[src/rtl/apb_perf_pkg.sv]
// Shared types, violation bit indices and the saturating-add helper for the APB performance monitor.
package apb_perf_pkg;

  typedef enum logic [1:0] {
    IDLE   = 2'd0,
    SETUP  = 2'd1,
    ACCESS = 2'd2
  } apb_state_e;

  localparam int PERR_MULTI_SEL   = 0;
  localparam int PERR_EN_NO_SETUP = 1;
  localparam int PERR_UNSTABLE    = 2;
  localparam int PERR_SEL_DROP    = 3;

  // Adds b to a and clamps at the all-ones value of a width-bit counter.
  function automatic logic [63:0] sat_add(input logic [63:0] a, input logic [63:0] b, input int width);
    logic [64:0] sum;
    logic [64:0] lim;
    sum = {1'b0, a} + {1'b0, b};
    lim = (65'd1 << width) - 65'd1;
    sat_add = (sum > lim) ? lim[63:0] : sum[63:0];
  endfunction

endpackage

[src/rtl/apb_perf_chan_cnt.sv]
// Per-channel statistics: saturating read/write/error counts, latency sum and latency maximum.
module apb_perf_chan_cnt
  import apb_perf_pkg::*;
#(
  parameter int CNT_WIDTH = 32,
  parameter int LAT_WIDTH = 16
) (
  input  logic                 PCLK,
  input  logic                 PRESETn,
  input  logic                 done,
  input  logic                 is_wr,
  input  logic                 err,
  input  logic [LAT_WIDTH-1:0] latency,
  input  logic                 clear,
  output logic [CNT_WIDTH-1:0] wr_cnt,
  output logic [CNT_WIDTH-1:0] rd_cnt,
  output logic [CNT_WIDTH-1:0] err_cnt,
  output logic [CNT_WIDTH-1:0] lat_sum,
  output logic [LAT_WIDTH-1:0] lat_max
);

  always_ff @(posedge PCLK or negedge PRESETn) begin
    if (!PRESETn) begin
      wr_cnt  <= '0;
      rd_cnt  <= '0;
      err_cnt <= '0;
      lat_sum <= '0;
      lat_max <= '0;
    end else if (clear) begin
      // clear outranks a completion landing in the same cycle
      wr_cnt  <= '0;
      rd_cnt  <= '0;
      err_cnt <= '0;
      lat_sum <= '0;
      lat_max <= '0;
    end else if (done) begin
      if (is_wr) wr_cnt <= CNT_WIDTH'(sat_add(64'(wr_cnt), 64'd1, CNT_WIDTH));
      else       rd_cnt <= CNT_WIDTH'(sat_add(64'(rd_cnt), 64'd1, CNT_WIDTH));
      if (err)   err_cnt <= CNT_WIDTH'(sat_add(64'(err_cnt), 64'd1, CNT_WIDTH));
      lat_sum <= CNT_WIDTH'(sat_add(64'(lat_sum), 64'(latency), CNT_WIDTH));
      if (latency > lat_max) lat_max <= latency;
    end
  end

endmodule

[src/rtl/apb_perf_monitor.sv]
// Passive APB3/APB4 performance monitor: phase FSM, latency counter, protocol checks, per-slave stats.
module apb_perf_monitor
  import apb_perf_pkg::*;
#(
  parameter int    ADDR_WIDTH   = 32,
  parameter int    DATA_WIDTH   = 32,
  parameter int    NUM_SEL      = 4,
  parameter int    CNT_WIDTH    = 32,
  parameter int    LAT_WIDTH    = 16,
  parameter string log_filename = "apb_perf"
) (
  input  logic                           PCLK,
  input  logic                           PRESETn,
  input  logic [NUM_SEL-1:0]             PSEL,
  input  logic                           PENABLE,
  input  logic                           PWRITE,
  input  logic [ADDR_WIDTH-1:0]          PADDR,
  input  logic [DATA_WIDTH-1:0]          PWDATA,
  input  logic [DATA_WIDTH-1:0]          PRDATA,
  input  logic                           PREADY,
  input  logic [DATA_WIDTH/8-1:0]        PSTRB,
  input  logic                           PSLVERR,
  input  logic                           clear_i,
  output logic [63:0]                    cycle_cnt_o,
  output logic [NUM_SEL*CNT_WIDTH-1:0]   wr_cnt_o,
  output logic [NUM_SEL*CNT_WIDTH-1:0]   rd_cnt_o,
  output logic [NUM_SEL*CNT_WIDTH-1:0]   err_cnt_o,
  output logic [NUM_SEL*CNT_WIDTH-1:0]   lat_sum_o,
  output logic [NUM_SEL*LAT_WIDTH-1:0]   lat_max_o,
  output logic [3:0]                     proto_err_o
);

  localparam int SEL_W = (NUM_SEL > 1) ? $clog2(NUM_SEL) : 1;

  apb_state_e              state_q, state_d;
  logic [LAT_WIDTH-1:0]    lat_q, lat_d, lat_inc;
  logic [NUM_SEL-1:0]      sel_q;
  logic [SEL_W-1:0]        idx_q, low_idx;
  logic [ADDR_WIDTH-1:0]   addr_q;
  logic                    pwrite_q;
  logic [DATA_WIDTH-1:0]   wdata_q;
  logic [DATA_WIDTH/8-1:0] strb_q;
  logic [63:0]             cycle_q;
  logic [3:0]              perr_q, perr_set;
  logic                    capture, access, done, unstable;

  always_comb begin
    low_idx = '0;
    for (int i = NUM_SEL - 1; i >= 0; i--)
      if (PSEL[i]) low_idx = SEL_W'(i);
  end

  assign lat_inc  = (lat_q == {LAT_WIDTH{1'b1}}) ? lat_q : lat_q + 1'b1;
  assign unstable = (PADDR != addr_q) || (PWRITE != pwrite_q) ||
                    (PWDATA != wdata_q) || (PSTRB != strb_q);

  // state_q is the phase of the previous cycle; the current cycle is classified from it and the bus
  always_comb begin
    state_d  = state_q;
    lat_d    = lat_q;
    capture  = 1'b0;
    access   = 1'b0;
    done     = 1'b0;
    perr_set = '0;
    perr_set[PERR_MULTI_SEL] = (PSEL & (PSEL - NUM_SEL'(1))) != '0;
    case (state_q)
      IDLE: begin
        if (PENABLE) begin
          perr_set[PERR_EN_NO_SETUP] = 1'b1;
        end else if (|PSEL) begin
          state_d = SETUP;
          lat_d   = LAT_WIDTH'(1);
          capture = 1'b1;
        end
      end
      SETUP: begin
        if (!PENABLE) begin
          state_d = IDLE;
        end else if (PSEL != sel_q) begin
          perr_set[PERR_SEL_DROP] = 1'b1;
          state_d = IDLE;
        end else begin
          access = 1'b1;
        end
      end
      ACCESS: begin
        if (PSEL != sel_q) begin
          perr_set[PERR_SEL_DROP] = 1'b1;
          state_d = IDLE;
        end else begin
          access = 1'b1;
        end
      end
      default: state_d = IDLE;
    endcase
    if (access) begin
      perr_set[PERR_UNSTABLE] = unstable;
      if (PREADY) begin
        done    = 1'b1;
        state_d = IDLE;
      end else begin
        state_d = ACCESS;
        lat_d   = lat_inc;
      end
    end
  end

  always_ff @(posedge PCLK or negedge PRESETn) begin
    if (!PRESETn) begin
      state_q <= IDLE;
      lat_q   <= '0;
      cycle_q <= '0;
      perr_q  <= '0;
    end else begin
      state_q <= state_d;
      lat_q   <= lat_d;
      cycle_q <= cycle_q + 64'd1;
      perr_q  <= clear_i ? 4'd0 : (perr_q | perr_set);
    end
  end

  // Setup-phase snapshot used for the stability checks and completion attribution
  always_ff @(posedge PCLK) begin
    if (capture) begin
      sel_q    <= PSEL;
      idx_q    <= low_idx;
      addr_q   <= PADDR;
      pwrite_q <= PWRITE;
      wdata_q  <= PWDATA;
      strb_q   <= PSTRB;
    end
  end

  for (genvar k = 0; k < NUM_SEL; k++) begin : g_chan
    apb_perf_chan_cnt #(
      .CNT_WIDTH (CNT_WIDTH),
      .LAT_WIDTH (LAT_WIDTH)
    ) u_cnt (
      .PCLK    (PCLK),
      .PRESETn (PRESETn),
      .done    (done && (idx_q == SEL_W'(k))),
      .is_wr   (pwrite_q),
      .err     (PSLVERR),
      .latency (lat_inc),
      .clear   (clear_i),
      .wr_cnt  (wr_cnt_o[k*CNT_WIDTH +: CNT_WIDTH]),
      .rd_cnt  (rd_cnt_o[k*CNT_WIDTH +: CNT_WIDTH]),
      .err_cnt (err_cnt_o[k*CNT_WIDTH +: CNT_WIDTH]),
      .lat_sum (lat_sum_o[k*CNT_WIDTH +: CNT_WIDTH]),
      .lat_max (lat_max_o[k*LAT_WIDTH +: LAT_WIDTH])
    );
  end

  assign cycle_cnt_o = cycle_q;
  assign proto_err_o = perr_q;

  localparam string unused_log_filename = log_filename;
  logic unused_prdata;
  assign unused_prdata = ^PRDATA;

endmodule
[config.mk]
export PLATFORM = ihp-sg13g2
export DESIGN_NAME = apb_perf_monitor
export DESIGN_NICKNAME = d
export VERILOG_FILES = /design/src/rtl/apb_perf_pkg.sv /design/src/rtl/apb_perf_chan_cnt.sv /design/src/rtl/apb_perf_monitor.sv
export SDC_FILE = /design/constraint.sdc
export NUM_CORES = 2
export LEC_CHECK = 0
export ABC_AREA = 1
export BUFFER_PORTS_ARGS = -buffer_cell sg13g2_buf_4
export CORE_MARGIN = 24
export CORE_UTILIZATION = 34
export CTS_CLUSTER_SIZE = 8
export DETAILED_ROUTE_END_ITERATION = 8
export GPL_TIMING_DRIVEN = 0
export MAX_ROUTING_LAYER = Metal4
export PLACE_DENSITY = 0.55
export RECOVER_POWER = 100
export SLEW_MARGIN = 25
export SYNTH_ARGS = -nofsm -noshare
export SYNTH_HDL_FRONTEND = slang
export SYNTH_HIERARCHICAL = 1
export SYNTH_SLANG_ARGS = --single-unit
export TNS_END_PERCENT = 30
[constraint.sdc]
create_clock -name PCLK -period 4.32 [get_ports PCLK]
set_input_delay 0.864 -clock PCLK [delete_from_list [all_inputs] [get_ports PCLK]]
set_output_delay 0.864 -clock PCLK [all_outputs]
set_load 0.01 [all_outputs]
==> key figures <==
Setup path
  – Worst Setup Start Kind: flop
  – Worst path required time: 4.54 ns
  – Critical path arrival: 4.29 ns
  – Most common cell on crit path: nand2_2
  – Reg-to-Reg End: g_chan[1].u_cnt/lat_sum[13]
  – Delay of the slowest cell on the worst path: 0.19 ns
  – Largest delay share family, worst path: simple AND/OR/NAND/NOR gates
  – R2R cell count: 47
  – Setup crit end kind: flop
  – Critical-path top delay cell: dfrbpq_2
  – R2r startpoint: lat_q[0]
  – Crit Path Max Fanout: 5
  – CP Buf/Inv Count: 12
  – WS Path Type: flop to flop
  – Worst reg2reg setup slack: 0.25 ns

Global route
  – All-layer global routing usage: 13.9%
  – Vias in the first global route: 41186
  – Total gr overflow: 0
  – Largest net degree at the start of global routing: 17
  – Initial antenna violation count: 1
  – First-pass GRT wire length: 323 mm

Floorplan
  – Core Area: 228000 µm²
  – Starting density of the core: 34.3%
  – # rows: 126
  – I/O Pins: 755
  – Tap Count: 0
  – Die W: 528 µm
  – Die H: 528 µm
  – Die area: 279000 µm²

Placed design
  – I/O Buffers: 722
  – Final GP Congestion: 0.721
  – Placed Instances: 6747
  – Placed wire-length estimate: 182 mm

Synth
  – Syn Area/Cell: 13.9 µm²
  – Netlist cell types: 34
  – FF+latch count, synth: 737
  – Post-synthesis cell count: 5625
  – YS warnings: 7
  – Seq/Total Area, Yosys: 46.1%
  – Post-Syn Area: 78300 µm²

Routing
  – Antenna-violating nets left: 0
  – Final WL: 224 mm
  – Post-route DRC: 0
  – Wl on Metal2: 105 mm
  – Via count: 40955
  – WL per Instance: 32.4 µm
  – Metal4 wire len: 6.06 mm
  – Drt first pass iters: 5
  – Metal3 wire length: 113 mm
  – 1st-iter DRT viols: 2161
  – Vias/cell: 5.91

Finish
  – Commonest cells after routing, fill and taps aside: nand2_1 (1149), o21ai_1 (910), inv_1 (873)
  – Share of layout cells above drive strength 1: 11.4%
  – Commonest non-fill, non-tap cell in the layout: nand2_1
  – ANT cells: 0
  – Final #Nets: 7040
  – Synthesis-to-finish area growth: 22.3%
  – Layout Cells excl Fill: 6932

Timing
  – Setup Viol. Count Final: 0
  – Setup TNS: 0 ns
  – RSZ-0062 raised after global routing: yes
  – Final Max Tran Viols: 0
  – Worst hold slack: 0.271 ns
  – Final Hold Vio Count: 0
  – Max-fanout violation count: 1
  – Actual slew at the worst max-slew pin: 0.564 ns
  – Tcrit/Tclk final: 94.3%
  – Slew Limit Headroom: 77.5%
  – Clock Skew: 0.0110 ns
  – Max Clock Freq: 245 MHz
  – Min Tclk post-route: 4.07 ns

Clocking
  – H-tree Lvls: 4
  – Skew-Pair Late Insertion Delay: 0.36 ns
  – Clk pin slew, worst setup/hold paths: 0.03 ns
  – CTS sink count: 737
  – Num CTS Buffers: 110
  – CTS Root Cell: buf_16
  – Clock buffer depth: 3
  – Post-CTS Hold Buffers: 0
  – TritonCTS clock tree: built

Run status
  – Status: finished with violations
  – Failing checks: max-fanout violations

Power and ir drop
  – Sequential Power Share: 57.7%
  – Combinational Power Share: 6.1%
  – Maximum vdd ir drop: 0.00784 V
  – Psw: 2.87 mW
  – Power density cells: 173 nW/µm²
  – Clock share of power: 36.3%
  – P_int: 13.7 mW
  – Total leakage power: 8810 nW
  – Switching share of power: 17.3%

Hold path
  – Endpoint, Worst Hold: cycle_cnt_o[1]
  – Hold Crit Depth: 1
  – HP Class: flop to flop
  – Min-delay src: cycle_cnt_o[1]

Run
  – Max_cap viols: 0
[synth_stat cells, drive strengths merged]
| cell type | number | area share, % |
|---|---|---|
| nand2 | 1222 | 11 |
| o21ai | 910 | 11 |
| inv | 901 | 6.4 |
| dfrbpq | 737 | 46 |
| nor2 | 342 | 3.4 |
| xnor2 | 324 | 6.0 |
| nand3 | 206 | 2.4 |
| buf | 189 | 2.4 |
| a21oi | 144 | 1.7 |
| nand2b | 118 | 1.4 |
| nor3 | 116 | 1.7 |
| nor4 | 79 | 1.3 |
| nand4 | 74 | 1.0 |
| xor2 | 58 | 1.1 |
| a22oi | 47 | 0.65 |
| mux2 | 41 | 0.95 |
| nor2b | 41 | 0.51 |
| and2 | 34 | 0.39 |
| a21o | 16 | 0.26 |
| and3 | 14 | 0.23 |
| a221oi | 7 | 0.13 |
| nand3b | 4 | 0.065 |
| tiehi | 1 | 0.0093 |
[cell type report]
type	instances	area, µm²
inverters	901	5000
multi-input cells	3797	35500
clock buffers	114	5170
repair buffers	1118	11400
flip-flops and latches	737	36100
tie cells	75	544
clock inverters	1	5.44
plain buffers	189	1970
fillers	14268	133000
[logic make-up (layout without fill, tap and decap cells)]
group	after synthesis	after routing	share of synthesized area, %
AND/OR/NAND/NOR	2250	2250	23.8
AO/OA/AOI/OAI	1124	1124	13.3
buffers and inverters	1090	2323	8.80
flip-flops	737	737	46.1
XOR/XNOR	382	382	7.08
multiplexers	41	41	0.950
other	1	75	0.00927
[what timing repair did]
action                     4_1_cts  5_1_grt
setup endpoints to repair      178      186
pin swaps                        4       24
setup buffers                   13       58
gates resized for setup         62      135
[worst max path at each step]
stage / from / endpoint / slack [ns] / cells after the start
6_report: lat_q[0] / g_chan[1].u_cnt/lat_sum[13] / 0.25 / 47
2_1_floorplan: lat_q[0] / g_chan[0].u_cnt/lat_sum[22] / 0.57 / 45
4_1_cts: lat_q[0] / g_chan[2].u_cnt/lat_sum[6] / 0.004 / 47
3_3_place_gp: PRESETn / g_chan[3].u_cnt/lat_sum[31] / -1.80 / 1
5_1_grt: lat_q[0] / g_chan[1].u_cnt/lat_sum[9] / -0.13 / 47
3_5_place_dp: lat_q[0] / g_chan[1].u_cnt/lat_sum[1] / -0.76 / 48
[routing by layer]
metal | vias to the layer above | global-route usage (%) | share of wire [%]
Metal1 | 21183 | - | -
Metal2 | 18921 | 22.0 | 47
Metal3 | 851 | 18.3 | 50
Metal4 | 0 | 0.224 | 2.7
Metal5 | - | - | 0
[registers in the layout (all words and copies together) (netlist names)]
name and flops:
idx_q 2, pwrite_q 1, lat_q 16, sel_q 4, addr_q 32, strb_q 4, wdata_q 32, g_chan.u_cnt/wr_cnt 128
state_q 2, proto_err_o 4, g_chan.u_cnt/err_cnt 128, g_chan.u_cnt/rd_cnt 128, g_chan.u_cnt/lat_sum 128, cycle_cnt_o 64, g_chan.u_cnt/lat_max 64
[power by group through the flow]
stage	logic (mW)	registers [mW]	clock network, mW
2_1_floorplan	0.473	9.61	0
3_3_place_gp	0.841	9.74	0
3_5_place_dp	0.933	9.63	0
4_1_cts	0.971	9.55	6.09
5_1_grt	1.12	9.57	6.35
6_report	1.00	9.55	6.01
[through the flow]
step	util, %	worst slack, ns	power [mW]	cell area, µm²
after floorplan	-	0.568	10.1	78800
after global placement	39.1	-1.80	10.6	89300
after detailed placement	40.1	-0.763	10.6	91700
after CTS	42.5	0.00374	16.6	97200
after global routing	41.9	-0.131	17.0	95700
final	41.9	0.246	16.6	95700
Power figures use the tool's default switching activity.
